This run uses the IHP SG13G2 PDK with a modified .lib file. The gates' delay, capacitance and power values were changed, so the results differ from those of the original IHP SG13G2. The other PDK files (.lef, .gds, wire RC) are unchanged.

$ cat src/rtl/mips_bus_pkg.sv
// -----------------------------------------------------------------------------
// mips_bus_pkg
// Shared types and widths for the MIPS instruction/data bus arbiter.
//   arb_state_t : arbiter FSM state (IDLE, GRANT_I, GRANT_D)
//   bus_req_t   : one latched memory-side transfer (address, command,
//                 write data, byte enables)
// -----------------------------------------------------------------------------
package mips_bus_pkg;

    localparam int ADDR_W = 32;
    localparam int DATA_W = 32;
    localparam int BE_W   = 4;

    typedef enum logic [1:0] {
        IDLE    = 2'd0,
        GRANT_I = 2'd1,
        GRANT_D = 2'd2
    } arb_state_t;

    typedef struct packed {
        logic [ADDR_W-1:0] address;
        logic              read;
        logic              write;
        logic [DATA_W-1:0] writedata;
        logic [BE_W-1:0]   byteenable;
    } bus_req_t;

endpackage

$ cat src/rtl/mips_bus_arbiter.sv
// -----------------------------------------------------------------------------
// mips_bus_arbiter
// Two-port Avalon arbiter: a MIPS instruction port (read only) and a data
// port (read/write) share one Avalon master toward memory.
//
// Ports:
//   clk, reset          clock, asynchronous active-high reset
//   i_*                 instruction slave port (address, read, waitrequest,
//                       readdata)
//   d_*                 data slave port (address, read, write, writedata,
//                       byteenable, waitrequest, readdata)
//   address ... readdata  memory-side Avalon master
//
// Behaviour: requests are sampled in IDLE, the winner's transfer is latched on
// entry to GRANT_I/GRANT_D and the master outputs come only from that latch.
// Completion (waitrequest low while granted) returns the FSM to IDLE, so every
// transfer is followed by one IDLE bubble.
//
// Configuration macro MIPS_BUS_ARB_RR_EN:
//   undefined : data has fixed priority; after HOLD_MAX back-to-back data
//               grants with instruction waiting, instruction wins once.
//   defined   : round-robin on contention; no streak counter, HOLD_MAX unused.
// -----------------------------------------------------------------------------
module mips_bus_arbiter
    import mips_bus_pkg::*;
#(
    parameter int HOLD_MAX = 4
) (
    input  logic              clk,
    input  logic              reset,
    // instruction port
    input  logic [ADDR_W-1:0] i_address,
    input  logic              i_read,
    output logic              i_waitrequest,
    output logic [DATA_W-1:0] i_readdata,
    // data port
    input  logic [ADDR_W-1:0] d_address,
    input  logic              d_read,
    input  logic              d_write,
    input  logic [DATA_W-1:0] d_writedata,
    input  logic [BE_W-1:0]   d_byteenable,
    output logic              d_waitrequest,
    output logic [DATA_W-1:0] d_readdata,
    // memory master
    output logic [ADDR_W-1:0] address,
    output logic              read,
    output logic              write,
    output logic [DATA_W-1:0] writedata,
    output logic [BE_W-1:0]   byteenable,
    input  logic              waitrequest,
    input  logic [DATA_W-1:0] readdata
);

    arb_state_t state_q, state_d;
    bus_req_t   req_q, req_d;
    // 1 when the most recent grant went to the data port
    logic       last_data_q, last_data_d;

    logic       d_req;
    logic       win_data;

`ifdef MIPS_BUS_ARB_RR_EN
`else
    localparam int STREAK_W = $clog2(HOLD_MAX + 1);
    localparam logic [STREAK_W-1:0] STREAK_HOLD = STREAK_W'(HOLD_MAX);

    logic [STREAK_W-1:0] streak_q, streak_d;
    logic                other_pending;
`endif

    assign d_req = d_read | d_write;

    // Next-state, grant decision and transfer latch update
    always_comb begin
        state_d     = state_q;
        req_d       = req_q;
        last_data_d = last_data_q;
        win_data    = 1'b0;
`ifdef MIPS_BUS_ARB_RR_EN
`else
        streak_d      = streak_q;
        other_pending = 1'b0;
`endif
        case (state_q)
            IDLE: begin
                if (d_req || i_read) begin
                    if (d_req && i_read) begin
`ifdef MIPS_BUS_ARB_RR_EN
                        win_data = ~last_data_q;
`else
                        // data keeps priority until it has held the bus
                        // HOLD_MAX times in a row against a waiting fetch
                        win_data = ~((streak_q >= STREAK_HOLD) && last_data_q);
`endif
                    end else begin
                        win_data = d_req;
                    end

                    if (win_data) begin
                        state_d          = GRANT_D;
                        req_d.address    = d_address;
                        req_d.write      = d_write;
                        req_d.read       = d_read & ~d_write;
                        req_d.writedata  = d_writedata;
                        req_d.byteenable = d_byteenable;
                    end else begin
                        state_d          = GRANT_I;
                        req_d.address    = i_address;
                        req_d.write      = 1'b0;
                        req_d.read       = 1'b1;
                        req_d.writedata  = {DATA_W{1'b0}};
                        req_d.byteenable = {BE_W{1'b1}};
                    end
                    last_data_d = win_data;

`ifdef MIPS_BUS_ARB_RR_EN
`else
                    // streak = consecutive grants to the current winner
                    // while the loser was waiting; a switch restarts it
                    other_pending = win_data ? i_read : d_req;
                    if (!other_pending) begin
                        streak_d = {STREAK_W{1'b0}};
                    end else if (win_data == last_data_q) begin
                        if (streak_q < STREAK_HOLD) begin
                            streak_d = streak_q + STREAK_W'(1);
                        end else begin
                            streak_d = streak_q;
                        end
                    end else begin
                        streak_d = STREAK_W'(1);
                    end
`endif
                end else begin
                    state_d = IDLE;
                end
            end
            GRANT_I, GRANT_D: begin
                // completion: drop the command so the bubble cycle is quiet
                if (!waitrequest) begin
                    state_d     = IDLE;
                    req_d.read  = 1'b0;
                    req_d.write = 1'b0;
                end else begin
                    state_d = state_q;
                end
            end
            default: begin
                state_d     = IDLE;
                req_d.read  = 1'b0;
                req_d.write = 1'b0;
            end
        endcase
    end

    // State, transfer latch and arbitration history registers
    always_ff @(posedge clk or posedge reset) begin
        if (reset) begin
            state_q     <= IDLE;
            req_q       <= '0;
            last_data_q <= 1'b0;
        end else begin
            state_q     <= state_d;
            req_q       <= req_d;
            last_data_q <= last_data_d;
        end
    end

`ifdef MIPS_BUS_ARB_RR_EN
`else
    // Starvation-guard streak counter
    always_ff @(posedge clk or posedge reset) begin
        if (reset) begin
            streak_q <= {STREAK_W{1'b0}};
        end else begin
            streak_q <= streak_d;
        end
    end
`endif

    // Master side comes only from the latch, so it is glitch-free and clears
    // asynchronously with reset.
    assign address    = req_q.address;
    assign read       = req_q.read;
    assign write      = req_q.write;
    assign writedata  = req_q.writedata;
    assign byteenable = req_q.byteenable;

    assign i_waitrequest = ~((state_q == GRANT_I) && !waitrequest);
    assign d_waitrequest = ~((state_q == GRANT_D) && !waitrequest);

    assign i_readdata = readdata;
    assign d_readdata = readdata;

endmodule

$ cat config.mk
export PLATFORM = ihp-sg13g2
export DESIGN_NAME = mips_bus_arbiter
export DESIGN_NICKNAME = d
export VERILOG_FILES = /design/src/rtl/mips_bus_pkg.sv /design/src/rtl/mips_bus_arbiter.sv
export SDC_FILE = /design/constraint.sdc
export NUM_CORES = 1
export LEC_CHECK = 0
export BUFFER_PORTS_ARGS = -buffer_cell sg13g2_buf_2
export CORE_MARGIN = 17
export CORE_UTILIZATION = 43
export DETAILED_ROUTE_END_ITERATION = 7
export HOLD_SLACK_MARGIN = 0.05
export LIB_FILES = /design/modified/sg13g2_stdcell_typ_1p20V_25C.lib
export PLACE_DENSITY_LB_ADDON = 0.08
export SYNTH_ARGS = -nofsm -noshare
export SYNTH_HDL_FRONTEND = slang
export SYNTH_SLANG_ARGS = --single-unit
$ cat constraint.sdc
create_clock -name clk -period 1.9 [get_ports clk]
set_input_delay 0.095 -clock clk [delete_from_list [all_inputs] [get_ports clk]]
set_output_delay 0.095 -clock clk [all_outputs]
set_load 0.05 [all_outputs]
$ cat ihp-sg13g2_excerpts/config.mk
# Some lines of ihp-sg13g2/config.mk
# A value set with ?= is a default, which the design's own settings replace.
export DONT_USE_CELLS += \
sg13g2_lgcp_1 \
sg13g2_sighold \
sg13g2_slgcp_1 \
sg13g2_dfrbp_2
export IO_PLACER_V ?= Metal2
export IO_PLACER_H ?= Metal3
export CORE_MARGIN ?= 17.5
export PLACE_DENSITY ?= 0.65
export MIN_ROUTING_LAYER    ?= Metal2
export MAX_ROUTING_LAYER    ?= Metal5
$ cat ihp-sg13g2_excerpts/tech.lef
# Some lines of ihp-sg13g2/lef/sg13g2_tech.lef
LAYER Metal2
  TYPE ROUTING ;
  DIRECTION VERTICAL ;
  PITCH 0.48 ;
  WIDTH 0.20 ;
END Metal2
LAYER Metal3
  TYPE ROUTING ;
  DIRECTION HORIZONTAL ;
  PITCH 0.42 ;
  WIDTH 0.20 ;
END Metal3
LAYER Metal4
  TYPE ROUTING ;
  DIRECTION VERTICAL ;
  PITCH 0.48 ;
  WIDTH 0.20 ;
END Metal4
LAYER Metal5
  TYPE ROUTING ;
  DIRECTION HORIZONTAL ;
  PITCH 0.42 ;
  WIDTH 0.20 ;
END Metal5
# Some lines of ihp-sg13g2/lef/sg13g2_stdcell.lef
SITE CoreSite
  CLASS CORE ;
  SIZE 0.48 BY 3.78 ;
END CoreSite
$ cat ihp-sg13g2_excerpts/setRC.tcl
# Some lines of ihp-sg13g2/setRC.tcl
# Resistance in kohm and capacitance in pF, per um of wire. Final timing uses extracted values instead.
set_layer_rc -layer Metal2 -resistance 2.53519E-03 -capacitance 1.69121E-04
set_layer_rc -layer Metal3 -resistance 1.54329E-03 -capacitance 1.82832E-04
set_layer_rc -layer Metal4 -resistance 6.31424E-04 -capacitance 1.66454E-04
set_layer_rc -layer Metal5 -resistance 6.84051E-04 -capacitance 8.57431E-05
set_wire_rc -signal -resistance 2.07259E-03 -capacitance 1.73072E-04
set_wire_rc -clock -resistance 2.48603E-03 -capacitance 1.44812E-04
$ cat ihp-sg13g2_excerpts/modified/cells.lib
/* Modified .lib (not the original IHP SG13G2 values) */
/* Excerpt of the modified library that the flow read. It holds, for a selection of cell families,
   the type with the most instances after synthesis of run 1. It also covers part of the worst setup
   path after layout of run 1. Some of that path's arcs have their delay table, with only the index
   points near the path's slews and loads. The other tables are samples, cut to their first index
   points. Other cells, attributes and tables are omitted. */
/* /design/modified/sg13g2_stdcell_typ_1p20V_25C.lib (modified) */
library (sg13g2_stdcell_typ_1p20V_25C) {
  delay_model : table_lookup;
  capacitive_load_unit (1,pf);
  leakage_power_unit : "1pW";
  time_unit : "1ns";
  voltage_unit : "1V";
  input_threshold_pct_fall : 50;
  input_threshold_pct_rise : 50;
  nom_voltage : 1.2;
  output_threshold_pct_fall : 50;
  output_threshold_pct_rise : 50;
  slew_lower_threshold_pct_fall : 20;
  slew_lower_threshold_pct_rise : 20;
  slew_upper_threshold_pct_fall : 80;
  slew_upper_threshold_pct_rise : 80;
  power_lut_template (POWER_7x7ds1) {
    variable_1 : input_transition_time;
    variable_2 : total_output_net_capacitance;
  }
  lu_table_template (TIMING_DELAY_7x7ds1) {
    variable_1 : input_net_transition;
    variable_2 : total_output_net_capacitance;
  }
  power_lut_template (passive_POWER_7x1ds1) {
    variable_1 : input_transition_time;
  }
  cell (sg13g2_a22oi_1) {
    area : 10.8486;
    cell_leakage_power : 59.712;
    pin (Y) {
      direction : "output";
      function : "!((A1*A2)+(B1*B2))";
      timing () {
        related_pin : "A1";
        timing_sense : negative_unate;
        timing_type : combinational;
        cell_rise (TIMING_DELAY_7x7ds1) {
          index_1 ("0.0186, 0.0966, 0.174");
          index_2 ("0.001, 0.0234");
          values ( \
            "0.0551568, 0.189261", \
            "0.0836686, 0.223233", \
            "0.100624, 0.251511" \
          );
        }
      }
      internal_power () {
        related_pin : "B2";
        rise_power (POWER_7x7ds1) {
          index_1 ("0.0186, 0.0966");
          index_2 ("0.001, 0.0234");
          values ( \
            "0.00315501, 0.00345293", \
            "0.00283214, 0.00317724" \
          );
        }
      }
    }
    pin (A1) {
      direction : "input";
      capacitance : 0.00242082;
      rise_capacitance : 0.00240284;
      fall_capacitance : 0.00243879;
    }
    pin (A2) {
      direction : "input";
      capacitance : 0.00241464;
      rise_capacitance : 0.00245471;
      fall_capacitance : 0.00237458;
    }
    pin (B1) {
      direction : "input";
      capacitance : 0.00236954;
      rise_capacitance : 0.00247654;
      fall_capacitance : 0.00226255;
    }
    pin (B2) {
      direction : "input";
      capacitance : 0.002352;
      rise_capacitance : 0.00240146;
      fall_capacitance : 0.00230256;
    }
  }
  cell (sg13g2_and3_1) {
    area : 12.7008;
    cell_leakage_power : 60.1314;
    pin (X) {
      direction : "output";
      function : "(A*B*C)";
      timing () {
        related_pin : "A";
        timing_sense : positive_unate;
        timing_type : combinational;
        cell_rise (TIMING_DELAY_7x7ds1) {
          index_1 ("0.0186, 0.0966, 0.174");
          index_2 ("0.001, 0.0234");
          values ( \
            "0.0899004, 0.165508", \
            "0.1217, 0.197818", \
            "0.144849, 0.222502" \
          );
        }
      }
    }
    pin (A) {
      direction : "input";
      capacitance : 0.00261179;
      rise_capacitance : 0.00260446;
      fall_capacitance : 0.00261911;
    }
    pin (B) {
      direction : "input";
      capacitance : 0.00258984;
      rise_capacitance : 0.00263323;
      fall_capacitance : 0.00254646;
    }
    pin (C) {
      direction : "input";
      capacitance : 0.00259815;
      rise_capacitance : 0.00265391;
      fall_capacitance : 0.0025424;
    }
  }
  cell (sg13g2_buf_1) {
    area : 7.2576;
    cell_leakage_power : 50.7458;
    pin (X) {
      direction : "output";
      function : "A";
      timing () {
        related_pin : "A";
        timing_sense : positive_unate;
        timing_type : combinational;
        cell_rise (TIMING_DELAY_7x7ds1) {
          index_1 ("0.0966, 0.174");
          index_2 ("0.039, 0.0648, 0.108");
          values ( \
            "0.158157, 0.217046, 0.31572", \
            "0.175761, 0.234749, 0.333291" \
          );
        }
      }
      internal_power () {
        related_pin : "A";
        rise_power (POWER_7x7ds1) {
          index_1 ("0.0186, 0.0966, 0.174");
          index_2 ("0.001, 0.0234, 0.039");
          values ( \
            "0.00680016, 0.00728806, 0.00727553", \
            "0.00647723, 0.00687714, 0.00696853", \
            "0.00652244, 0.00681581, 0.00682607" \
          );
        }
      }
    }
    pin (A) {
      direction : "input";
      capacitance : 0.00264817;
      rise_capacitance : 0.00268249;
      fall_capacitance : 0.00261384;
    }
  }
  cell (sg13g2_dfrbpq_1) {
    area : 48.9888;
    cell_leakage_power : 245.048;
    pin (Q) {
      direction : "output";
      function : "IQ";
      timing () {
        related_pin : "CLK";
        timing_sense : non_unate;
        timing_type : rising_edge;
        cell_fall (TIMING_DELAY_7x7ds1) {
          index_1 ("0.0186, 0.0966");
          index_2 ("0.001, 0.0234");
          values ( \
            "0.154285, 0.209118", \
            "0.191894, 0.246853" \
          );
        }
      }
    }
    pin (CLK) {
      direction : "input";
      capacitance : 0.00227114;
      rise_capacitance : 0.00243487;
      fall_capacitance : 0.00208012;
      internal_power () {
        rise_power (passive_POWER_7x1ds1) {
          index_1 ("0.0186, 0.0966, 0.174");
          values ( \
            "0.0197738, 0.0190823, 0.0191296" \
          );
        }
      }
    }
    pin (D) {
      direction : "input";
      capacitance : 0.00116409;
      rise_capacitance : 0.00115581;
      fall_capacitance : 0.00117237;
    }
    pin (RESET_B) {
      direction : "input";
      capacitance : 0.00417106;
      rise_capacitance : 0.0041792;
      fall_capacitance : 0.00416427;
    }
    ff (IQ,IQN) {
      clear : "RESET_B'";
      clocked_on : "CLK";
      next_state : "D";
    }
  }
  cell (sg13g2_dlygate4sd3_1) {
    area : 16.3296;
    pin (X) {
      direction : "output";
      function : "A";
      timing () {
        related_pin : "A";
        timing_sense : positive_unate;
        timing_type : combinational;
        cell_rise (TIMING_DELAY_7x7ds1) {
          index_1 ("0.0186, 0.0966, 0.174");
          index_2 ("0.001, 0.0234, 0.039");
          values ( \
            "0.282942, 0.346823, 0.383594", \
            "0.316249, 0.380161, 0.416866", \
            "0.340853, 0.404697, 0.441562" \
          );
        }
      }
    }
    pin (A) {
      direction : "input";
      capacitance : 0.00175705;
      rise_capacitance : 0.0017353;
      fall_capacitance : 0.00177881;
    }
  }
  cell (sg13g2_inv_1) {
    area : 5.4432;
    cell_leakage_power : 25.2013;
    pin (Y) {
      direction : "output";
      function : "!(A)";
      timing () {
        related_pin : "A";
        timing_sense : negative_unate;
        timing_type : combinational;
        cell_rise (TIMING_DELAY_7x7ds1) {
          index_1 ("0.0186, 0.0966");
          index_2 ("0.001, 0.0234, 0.039");
          values ( \
            "0.0220042, 0.0908397, 0.137107", \
            "0.0426217, 0.136296, 0.184406" \
          );
        }
      }
    }
    pin (A) {
      direction : "input";
      capacitance : 0.00249468;
      rise_capacitance : 0.0025397;
      fall_capacitance : 0.00244967;
    }
  }
  cell (sg13g2_nand2_1) {
    area : 7.2576;
    pin (Y) {
      direction : "output";
      function : "!(A*B)";
      timing () {
        related_pin : "B";
        timing_sense : negative_unate;
        timing_type : combinational;
        cell_rise (TIMING_DELAY_7x7ds1) {
          index_1 ("0.0186, 0.0966, 0.174");
          index_2 ("0.001, 0.0234");
          values ( \
            "0.0278031, 0.0947488", \
            "0.0548484, 0.140147", \
            "0.0692348, 0.176505" \
          );
        }
      }
    }
    pin (A) {
      direction : "input";
      capacitance : 0.00320338;
      rise_capacitance : 0.00324968;
      fall_capacitance : 0.00315708;
    }
    pin (B) {
      direction : "input";
      capacitance : 0.00330571;
      rise_capacitance : 0.00343659;
      fall_capacitance : 0.00317482;
    }
  }
  cell (sg13g2_nand3_1) {
    area : 9.072;
    cell_leakage_power : 57.542;
    pin (Y) {
      direction : "output";
      function : "!(A*B*C)";
      timing () {
        related_pin : "C";
        timing_sense : negative_unate;
        timing_type : combinational;
        cell_fall (TIMING_DELAY_7x7ds1) {
          index_1 ("0.0186, 0.0966, 0.174");
          index_2 ("0.001, 0.0234");
          values ( \
            "0.0600087, 0.202139", \
            "0.0870375, 0.234951", \
            "0.104883, 0.262692" \
          );
        }
      }
    }
    pin (A) {
      direction : "input";
      capacitance : 0.00319654;
      rise_capacitance : 0.00323647;
      fall_capacitance : 0.00315662;
    }
    pin (B) {
      direction : "input";
      capacitance : 0.00334053;
      rise_capacitance : 0.00345755;
      fall_capacitance : 0.00322352;
    }
    pin (C) {
      direction : "input";
      capacitance : 0.00330688;
      rise_capacitance : 0.00344128;
      fall_capacitance : 0.00317248;
    }
  }
  cell (sg13g2_nor2_1) {
    area : 7.2576;
    cell_leakage_power : 36.4863;
    pin (Y) {
      direction : "output";
      function : "!(A+B)";
      timing () {
        related_pin : "A";
        timing_sense : negative_unate;
        timing_type : combinational;
        cell_rise (TIMING_DELAY_7x7ds1) {
          index_1 ("0.0186, 0.0966");
          index_2 ("0.0234, 0.039");
          values ( \
            "0.114125, 0.173379", \
            "0.134666, 0.19412" \
          );
        }
      }
    }
    pin (A) {
      direction : "input";
      capacitance : 0.00328393;
      rise_capacitance : 0.00325315;
      fall_capacitance : 0.00331471;
    }
    pin (B) {
      direction : "input";
      capacitance : 0.00315258;
      rise_capacitance : 0.00323219;
      fall_capacitance : 0.00307297;
    }
  }
  cell (sg13g2_o21ai_1) {
    area : 9.072;
    cell_leakage_power : 53.1888;
    pin (Y) {
      direction : "output";
      function : "!((A1+A2)*B1)";
      timing () {
        related_pin : "A1";
        timing_sense : negative_unate;
        timing_type : combinational;
        cell_rise (TIMING_DELAY_7x7ds1) {
          index_1 ("0.0186, 0.0966");
          index_2 ("0.001, 0.0234");
          values ( \
            "0.0588205, 0.196792", \
            "0.0839065, 0.225308" \
          );
        }
      }
    }
    pin (A1) {
      direction : "input";
      capacitance : 0.00256238;
      rise_capacitance : 0.00263278;
      fall_capacitance : 0.00249198;
    }
    pin (A2) {
      direction : "input";
      capacitance : 0.00253886;
      rise_capacitance : 0.00268093;
      fall_capacitance : 0.00239678;
    }
    pin (B1) {
      direction : "input";
      capacitance : 0.00243932;
      rise_capacitance : 0.00250771;
      fall_capacitance : 0.00237093;
    }
  }
  cell (sg13g2_or2_1) {
    area : 9.072;
    cell_leakage_power : 73.5328;
    pin (X) {
      direction : "output";
      function : "(A+B)";
      timing () {
        related_pin : "A";
        timing_sense : positive_unate;
        timing_type : combinational;
        cell_fall (TIMING_DELAY_7x7ds1) {
          index_1 ("0.0186, 0.0966, 0.174");
          index_2 ("0.001, 0.0234");
          values ( \
            "0.0890192, 0.151081", \
            "0.117204, 0.180056", \
            "0.136891, 0.201358" \
          );
        }
      }
    }
    pin (A) {
      direction : "input";
      capacitance : 0.001975;
      rise_capacitance : 0.00196744;
      fall_capacitance : 0.00198255;
    }
    pin (B) {
      direction : "input";
      capacitance : 0.0018377;
      rise_capacitance : 0.00187917;
      fall_capacitance : 0.00179622;
    }
  }
}
Results with the modified .lib:
Yosys cells after proc, flatten, opt, wreduce, memory -nomap -nowiden
Index checks and enable logic that the tools add are counted.
W data, S select, Z words.
Storage, ports and cells
  latch bits: 0
  flip-flop bits (word level): 76
  word-level logic and storage cells: 48
  bits in read-only memories: 0
  RAM bits: 0
  output and inout bits: 136
  memories kept: 0
  input bits: 138
Cells by class
  multiply operators: 0
  add/subtract/negate cells: 1
  mux-type cells: 14
  reduce and logical (&&, ||, !) cells: 11
  $lt $le $gt $ge: 2
  shift-type cells: 0
  bitwise operators: 6
  div/mod/pow operators: 0
  equality and inequality tests: 6
Operators by type and width (count)
  $mux W70: 1
  $mux W38: 1
  $mux W3: 3
  $pmux W2 S2: 2
  $mux W2: 3
  $logic_and A1 B1 Y1: 4
  $mux W1: 4
  $ne A2 B2 Y1 const B: 2
  $not A1 Y1: 4
  $reduce_and A2 Y1: 2
  $add A3 B1 Y3 const B: 1
  $ge A3 B3 Y1 const B: 1
  $lt A3 B3 Y1 const B: 1
  $ne A3 B2 Y1 const B: 1
  $reduce_and A3 Y1: 1
  $eq A2 B1 Y1 const B: 1
  $eq A2 B2 Y1 const B: 1
  $logic_not A2 Y1: 1
  $reduce_or A2 Y1: 1
  $and A1 B1 Y1: 1
  $eq A1 B1 Y1: 1
  $logic_not A1 Y1: 1
  $logic_or A1 B1 Y1: 1
  $or A1 B1 Y1: 1

Logic depth before layout (Yosys ltp)
Gate-level depths: netlist of run 1.
  word-level depth: 9
  depth in mapped cells: 7
  depth with buffers taken out: 4

Worst setup path after synthesis of run 1
Ideal clock, no wire load.
  path kind: reg2reg
  start: reg streak_q[2]
  end: reg req_q (netlist bit writedata[0])
  library setup time: 119 ps
  arrival: 750 ps
  stages on the path, launching flop included: 8
  setup slack: 1031 ps
  required time: 1781 ps
  cells stage by stage: dfrbpq_1 > nand3_1 > and3_1 > buf_4 > buf_8 > buf_16 > a22oi_1 > inv_1
On the way
  word-level cells in the longest chain between the ends: 7
Ends and longest elaborated chain
  from (decl): RTL line mips_bus_arbiter.sv:67  | logic [STREAK_W-1:0] streak_q, streak_d;
  from (signal assigned): RTL line mips_bus_arbiter.sv:173  | streak_q <= {STREAK_W{1'b0}};
  from (signal assigned): RTL line mips_bus_arbiter.sv:175  | streak_q <= streak_d;
  $ge A3 B3 Y1: RTL line mips_bus_arbiter.sv:93  | win_data = ~((streak_q >= STREAK_HOLD) && last_data_q);
  $logic_and A1 B1 Y1: RTL line mips_bus_arbiter.sv:93
  $not A1 Y1: RTL line mips_bus_arbiter.sv:93
  $mux W1: RTL line mips_bus_arbiter.sv:87  | if (d_req && i_read) begin
  $mux W1: RTL line mips_bus_arbiter.sv:86  | if (d_req || i_read) begin
  $mux W1: RTL line mips_bus_arbiter.sv:84  | case (state_q)
  $mux W70: RTL line mips_bus_arbiter.sv:99  | if (win_data) begin
  to (signal assigned): RTL line mips_bus_arbiter.sv:163  | req_q <= req_d;
  to (decl): RTL line mips_bus_arbiter.sv:55  | bus_req_t req_q, req_d;
Every way passes these cells. The select of a mux whose other input is x is not followed.
A chain may end at the register's enable or synchronous reset.

Worst setup path in the final report of run 1
  start: reg state_q[0]
  end: reg req_q (netlist bit address[31])
On the way
  word-level cells in the longest chain between the ends: 2
Ends and longest elaborated chain
  from (decl): RTL line mips_bus_arbiter.sv:54  | arb_state_t state_q, state_d;
  from (signal assigned): RTL line mips_bus_arbiter.sv:162  | state_q <= state_d;
  $logic_not A2 Y1: RTL line mips_bus_arbiter.sv:84
  $reduce_and A2 Y1 (no source line)
Every way passes these cells.

Use of the excerpt's cells after synthesis of run 1
Cells by type
  dfrbpq_1: count 76, total area 3723.1 sq um
  buf_1: count 72, total area 522.5 sq um
  a22oi_1: count 69, total area 748.6 sq um
  inv_1: count 45, total area 244.9 sq um
  nand3_1: count 35, total area 317.5 sq um
  nand2_1: count 35, total area 254.0 sq um
  o21ai_1: count 8, total area 72.6 sq um
  nor2_1: count 7, total area 50.8 sq um
  or2_1: count 2, total area 18.1 sq um
  and3_1: count 1, total area 12.7 sq um
  types not in the excerpt (12): count 28, total area 348.4 sq um
  total: count 378, total area 6313.3 sq um

Worst setup path after layout of run 1, arc by arc
With extracted wires. A load is pins plus wire; the timer also models wire resistance, so a delay can differ from the table's value at that load.
Start of the path
  path kind: reg2reg
  launch clock arrival: 0.2807 ns
Arcs
  dfrbpq_1: arc CLK->Q, edges rise->fall, input wire delay 0.0000 ns, input slew 0.0257 ns, output load 0.0105 pF, arc delay 0.1809 ns
  buf_1: arc A->X, edges fall->fall, input wire delay 0.0000 ns, input slew 0.0408 ns, output load 0.0263 pF, arc delay 0.1016 ns
  or2_1: arc A->X, edges fall->fall, input wire delay 0.0003 ns, input slew 0.0719 ns, output load 0.0075 pF, arc delay 0.1263 ns
  nor2_1: arc A->Y, edges fall->rise, input wire delay 0.0001 ns, input slew 0.0386 ns, output load 0.0295 pF, arc delay 0.1424 ns
  buf_1: arc A->X, edges rise->rise, input wire delay 0.0005 ns, input slew 0.1671 ns, output load 0.0398 pF, arc delay 0.1755 ns
  buf_1: arc A->X, edges rise->rise, input wire delay 0.0002 ns, input slew 0.1376 ns, output load 0.0390 pF, arc delay 0.1671 ns
  nand3_1: arc C->Y, edges rise->fall, input wire delay 0.0002 ns, input slew 0.1348 ns, output load 0.0051 pF, arc delay 0.1238 ns
  nand2_1: arc B->Y, edges fall->rise, input wire delay 0.0000 ns, input slew 0.0814 ns, output load 0.0063 pF, arc delay 0.0687 ns
  dlygate4sd3_1: arc A->X, edges rise->rise, input wire delay 0.0001 ns, input slew 0.0514 ns, output load 0.0035 pF, arc delay 0.3040 ns
End of the path
  arrival: 1.6725 ns
  required time: 2.0668 ns
  setup slack: 0.3943 ns

Results with the modified .lib:
==> impl_metrics.ini, run 1 <==
[clock_network]
cts.clk_slew.worst_paths_ns = 0.03
post_cts_resized = 0
root_buffer = buf_4
cts_buffers = 17
htreeDepth = 4
clk_latency_ns = 0.28
cts_sinks = 76
cts_tree = done
cts_buffer_depth = 2

[placed_design]
post-place-cells = 510
globalplace.congestion = 0.542
hpwl_mm = 12.0
place_ws_ns = 0.706
port_buffers = 177
dpl_cell_area_mm2 = 0.00750

[floorplanning]
tapCellCount = 0
ios = 274
core_region_area_mm2 = 0.0141
rows = 31
start_util = 0.447
die_h_um = 155
dieArea_mm2 = 0.0241
die_w_um = 155

[synthesis]
netlist_area_mm2 = 0.00632
synth.avg_cell_area_um2 = 16.7
yosys.area.top_type = dfrbpq_1
ys_seq_area_frac = 0.590
synth_cell_types = 22
syn_inst = 378
synthFlopType = dfrbpq_1
yosysTopAreaCellShare = 0.590
yosys-top-cells-area = dfrbpq_1 59%, a22oi_1 12%, buf_1 8.3%
yosysWarningCount = 1
synth_seq_cells = 76
ys_top_cells_by_count = 76 x dfrbpq_1, 72 x buf_1, 69 x a22oi_1, 45 x inv_1
syn_nets = 516
synth.most_common_cell = dfrbpq_1

[worst_setup_path]
critPathLaunchType = register
r2r-start = state_q[0]
path_delay_family = buffers and inverters
worst_path_most_repeated_cell = buf_1
cp_cell_sequence = buf_1 -> or2_1 -> nor2_1 -> buf_1 -> buf_1 -> nand3_1 -> nand2_1 -> dlygate4sd3_1
worst-path-buf-inv = 4
slowest_stage = dlygate4sd3_1
timing.rr.end = address[31]
arrival_ns = 1.67
startpoint = state_q[0]
critPathRequiredTime_ns = 2.07
cp_max_fo = 8
reg2regPathDepth = 8
end_kind = register
critPathKind = register to register
regToRegSetupSlack_ns = 0.39
max_stage_delay_ns = 0.30

[global_route]
antenna_found_initial = 0
first_global_vias = 3704
gr-total-overflow = 0
grt_pass1_wl_mm = 25.5
grtUsageTotal = 0.0930
grt_max_degree = 17

[timing]
rsz0062_at_grt = no
clock.fmax_mhz = 664
hold_ws_ns = 0.0846
period_minus_slack_ns = 1.51
report.final.slew_viol_count = 0
finalHoldViolations = 0
relSlewSlack = 0.924
tightest_slew_ns = 0.190
skew_ns = 0.00269
setup_viol = 0
setup_ws_ns = 0.394
setup_tns_ns = 0
drv_fanout = 1
fin_crit_sh = 0.792

[run]
drv_cap = 0

[power]
combinationalPowerShare = 0.337
p_clk_frac = 0.107
ir_worst_vdd_mv = 26.0
leakagePower_nw = 230
p_sw_mw = 2.69
switching_share = 0.250
p_int_mw = 8.08
seqPwrFrac = 0.556
p_per_area_mw_per_mm2 = 1120
fin_total_pwr_mw = 10.8

[cells_and_area]
fin_util = 0.680
final_nets = 770
area_growth_pct = 51.9
antenna_cells = 0
fin_cells = 634
finalInstanceArea_mm2 = 0.00959
drive_gt1_frac = 0.309

[route]
drc = 0
antenna_left = 0
avgRoutedWirePerCell_um = 26.3
vias = 3477
drt_first_pass_iters = 5
drtIter0Drc = 150
vias_per_cell = 5.48
drt-total-wl_mm = 16.7

[worst_hold_path]
min_from = d_read
min_to = state_q[0]
hold_depth = 5
hold_class = primary input to register

[outcome]
status = finished with violations
violations = fanout limit
sequential cells by signal (all words and copies together), names as in the netlist:
signal       flops
state_q          2
write            1
writedata       32
address         32
read             1
last_data_q      1
byteenable       4
streak_q         3
repair_timing:
action	in CTS	in global routing
setup buffers	0	0
hold buffers	103	0
endpoints found under the hold margin	73	0
metal layers:
layer / part of all wire / global-route usage / wire length [um] / up-vias
Metal5: 0.00036 / 0 / 6 / -
Metal4: 0.024 / 0.00624 / 407 / 2
Metal3: 0.41 / 0.136 / 6760 / 89
Metal2: 0.57 / 0.243 / 9500 / 1593
Metal1: - / - / - / 1793
tightest hold or removal path, cell delays in order:
cell,delay (ns)
buf_2,0.06
nor3_1,0.04
nor2_1,0.04
a22oi_1,0.05
nor2_1,0.03
power by group through the flow:
| stage | combinational, mW | clock, mW | sequential, mW |
|---|---|---|---|
| after detailed placement | 2.97 | 0 | 6.01 |
| after global routing | 3.86 | 1.25 | 6.04 |
| after CTS | 3.62 | 1.18 | 5.98 |
| final | 3.63 | 1.16 | 5.99 |
| after global placement | 2.95 | 0 | 5.99 |
| after floorplan | 1.09 | 0 | 7.10 |
cell type report:
class	count	area (um^2)
multi-input combinational	171	1630
clock buffer	17	392
inverter	45	245
fill	704	4520
clock inverter	4	21.8
sequential	76	3720
timing repair buffer	321	3590
cells by family after synthesis:
family / Yosys count / share of synthesized area
AO/OA/AOI/OAI: 82 / 0.138
buffers and inverters: 131 / 0.153
flip-flops: 76 / 0.590
AND/OR/NAND/NOR: 89 / 0.119
worst max-delay path by stage:
stage,endpoint,slack [ns],depth (start not counted)
after floorplan,address[0],0.43,1
after global placement,address[26],0.74,7
after detailed placement,address[21],0.71,7
after CTS,address[6],0.40,8
after global routing,address[16],0.26,7
final,address[31],0.39,8
placed cells by master, fill, tap and decap left out, types with 3 or more instances in the layout:
cell type      netlist  layout
o21ai_1              8       8
nand2_1             35      35
inv_1               45      49
buf_8                1      16
buf_2                8     178
nor2_1               7       7
buf_1               72      40
dfrbpq_1            76      76
a22oi_1             69      69
a21oi_1              3       3
dlygate4sd3_1        0     103
nand3_1             35      35
No activity file was read; power rests on OpenSTA's default activity.
==> inputs of run 2 (changes only) <==
--- a/config.mk
+++ b/config.mk
@@ -5,9 +5,10 @@
 export SDC_FILE = /design/constraint.sdc
 export NUM_CORES = 1
 export LEC_CHECK = 0
+export ABC_AREA = 1
 export BUFFER_PORTS_ARGS = -buffer_cell sg13g2_buf_2
 export CORE_MARGIN = 17
-export CORE_UTILIZATION = 43
+export CORE_UTILIZATION = 47
 export DETAILED_ROUTE_END_ITERATION = 7
 export HOLD_SLACK_MARGIN = 0.05
 export LIB_FILES = /design/modified/sg13g2_stdcell_typ_1p20V_25C.lib
==> constraint.sdc (replaced) <==
create_clock -name clk -period 1.43 [get_ports clk]
set_input_delay 0.0715 -clock clk [delete_from_list [all_inputs] [get_ports clk]]
set_output_delay 0.0715 -clock clk [all_outputs]
set_load 0.05 [all_outputs]
Results with the modified .lib:
==> impl_metrics.ini, run 2 <==
[outcome]
status = finished with violations
violations = fanout limit

[global_route]
metal4_usage = 0.000985
first_global_vias = 4648
use_metal2 = 0.247
grt_max_degree = 17
grt_pass1_wl_mm = 30.5
grt-busiest-layer = Metal2
use_metal3 = 0.145
gr-total-overflow = 0
grtUsageTotal = 0.0951
antenna_found_initial = 0

[floorplanning]
tapCellCount = 0
dieArea_mm2 = 0.0277
rows = 34
die_w_um = 166
ios = 274
start_util = 0.485
core_region_area_mm2 = 0.0170
die_h_um = 166

[synthesis]
yosys-top-cells-area = dfrbpq_1 45%, nor2b_1 11%, inv_1 9.8%
netlist_area_mm2 = 0.00823
yosys.area.top_type = dfrbpq_1
ys_seq_area_frac = 0.452
syn_nets = 762
synthFlopType = dfrbpq_1
synth.most_common_cell = inv_1
syn_inst = 624
synth_seq_cells = 76
yosysWarningCount = 1
synth_cell_types = 20
ys_top_cells_by_count = 148 x inv_1, 102 x nor2b_1, 76 x dfrbpq_1, 72 x buf_1, 51 x nor2_1
yosysTopAreaCellShare = 0.452
synth.avg_cell_area_um2 = 13.2

[cells_and_area]
area_growth_pct = 38.7
drive_gt1_frac = 0.275
layout_commonest_cell = buf_2
antenna_cells = 0
finalInstanceArea_mm2 = 0.0114
mostFrequentLayoutCells = 185 x buf_2, 151 x inv_1, 104 x dlygate4sd3_1
fill_cells = 892
fin_util = 0.673
seqCellArea_mm2 = 0.00372
final_nets = 1021
multi_input_area_mm2 = 0.00273

[route]
avgRoutedWirePerCell_um = 21.8
drt_first_pass_iters = 4
drt-total-wl_mm = 19.3
drc = 0
vias = 4375
vias_per_cell = 4.94
antenna_left = 0
drtIter0Drc = 237
wl_metal4_um = 319
dr_wl_metal3_mm = 8.25
metal2_length_mm = 10.7

[power]
p_sw_mw = 3.96
combinationalPowerShare = 0.393
leakagePower_nw = 273
switching_share = 0.253
seqPwrFrac = 0.507
p_int_mw = 11.7
p_per_area_mw_per_mm2 = 1370
ir_worst_vdd_mv = 14.3
p_clk_frac = 0.100
fin_total_pwr_mw = 15.7

[placed_design]
port_buffers = 177
hpwl_mm = 14.3
globalplace.congestion = 0.549
place_ws_ns = 0.345
dpl_cell_area_mm2 = 0.00929

[worst_setup_path]
cp_max_fo = 8
critPathRequiredTime_ns = 1.59
critPathLaunchType = register
reg2regPathDepth = 7
end_kind = register
arrival_ns = 1.44
critPathKind = register to register

[timing]
fin_crit_sh = 0.890
setup_ws_ns = 0.157
report.final.slew_viol_count = 0
relSlewSlack = 0.925
clock.fmax_mhz = 785
setup_viol = 0
rsz0062_at_grt = no
tightest_slew_ns = 0.187
setup_tns_ns = 0
skew_ns = 0.00341
drv_fanout = 1
finalHoldViolations = 0
period_minus_slack_ns = 1.27

[worst_hold_path]
hold_depth = 7
hold_class = primary input to register

[clock_network]
cts_tree = done
cts_sinks = 76
root_buffer = buf_4
cts_buffer_depth = 2
htreeDepth = 4
clk_latency_ns = 0.28
cts.clk_slew.worst_paths_ns = 0.03
cts_buffers = 17

[run]
drv_cap = 0
-- run 2: cell types whose count changed after synthesis, moves of 28 or more --
cell     delta
a22oi_1    -68
inv_1     +103
nand2_2    +28
nand3_1    -35
nor2_1     +44
nor2b_1   +101
nor3_1     +36
nor4_1     +33
-- run 2: power groups by stage --
| stage | Sequential (mW) | Combinational, mW | Clock, mW |
|---|---|---|---|
| after detailed placement | 7.98 | 5.24 | 0 |
| after global placement | 7.97 | 5.19 | 0 |
| after floorplan | 9.35 | 2.86 | 0 |
| after global routing | 8.03 | 6.58 | 1.71 |
| final | 7.94 | 6.16 | 1.58 |
| after CTS | 7.95 | 6.13 | 1.62 |
-- run 2: cell families (layout without fill, tap and decap cells) --
group / Yosys count / in the layout / share of synthesized area
buffers and inverters: 244 / 505 / 0.216
AND/OR/NAND/NOR: 295 / 295 / 0.321
flip-flops: 76 / 76 / 0.452
AO/OA/AOI/OAI: 9 / 9 / 0.0101
-- run 2: final timing paths --
check | startpoint | end | slack [ns]
min | d_read | write | 0.11
max in group asynchronous | reset | address[3] | 0.65
min in group asynchronous | reset | writedata[22] | 0.36
max | state_q[0] | address[8] | 0.16
max reg2reg | state_q[0] | address[8] | 0.16
min reg2reg | byteenable[2] | byteenable[2] | 0.28
-- run 2: what timing repair did --
item | in CTS | in global routing
hold buffers | 104 | 0
setup buffers | 0 | 0
gates resized for setup | 0 | 6
endpoints found under the hold margin | 76 | 0
endpoints found under the setup margin | 0 | 16
-- run 2: through the flow --
stage          cells  hold slack, ns
6_report         885           0.111
5_1_grt          885           0.117
4_1_cts          885          0.0979
3_5_place_dp     760           0.143
3_3_place_gp     760           0.143
2_1_floorplan    624           0.170
-- run 2: layout make-up --
cell class | count | share of cell area
timing repair buffer | 333 | 0.325
clock inverter | 4 | 0.00191
sequential | 76 | 0.326
inverter | 151 | 0.0733
multi-input combinational | 304 | 0.239
clock buffer | 17 | 0.0343
-- run 2: metal layers --
metal,part of all wire,up-vias
Metal5,0,-
Metal4,0.017,0
Metal2,0.56,1953
Metal1,-,2356
Metal3,0.43,66
-- run 2: critical path, stage by stage, from the launching register on --
cell	delay, ns
dfrbpq_1	0.20
nor2_2	0.06
nor2b_2	0.11
nor2b_2	0.16
buf_1	0.20
nand2_2	0.08
nand2_1	0.05
dlygate4sd3_1	0.29
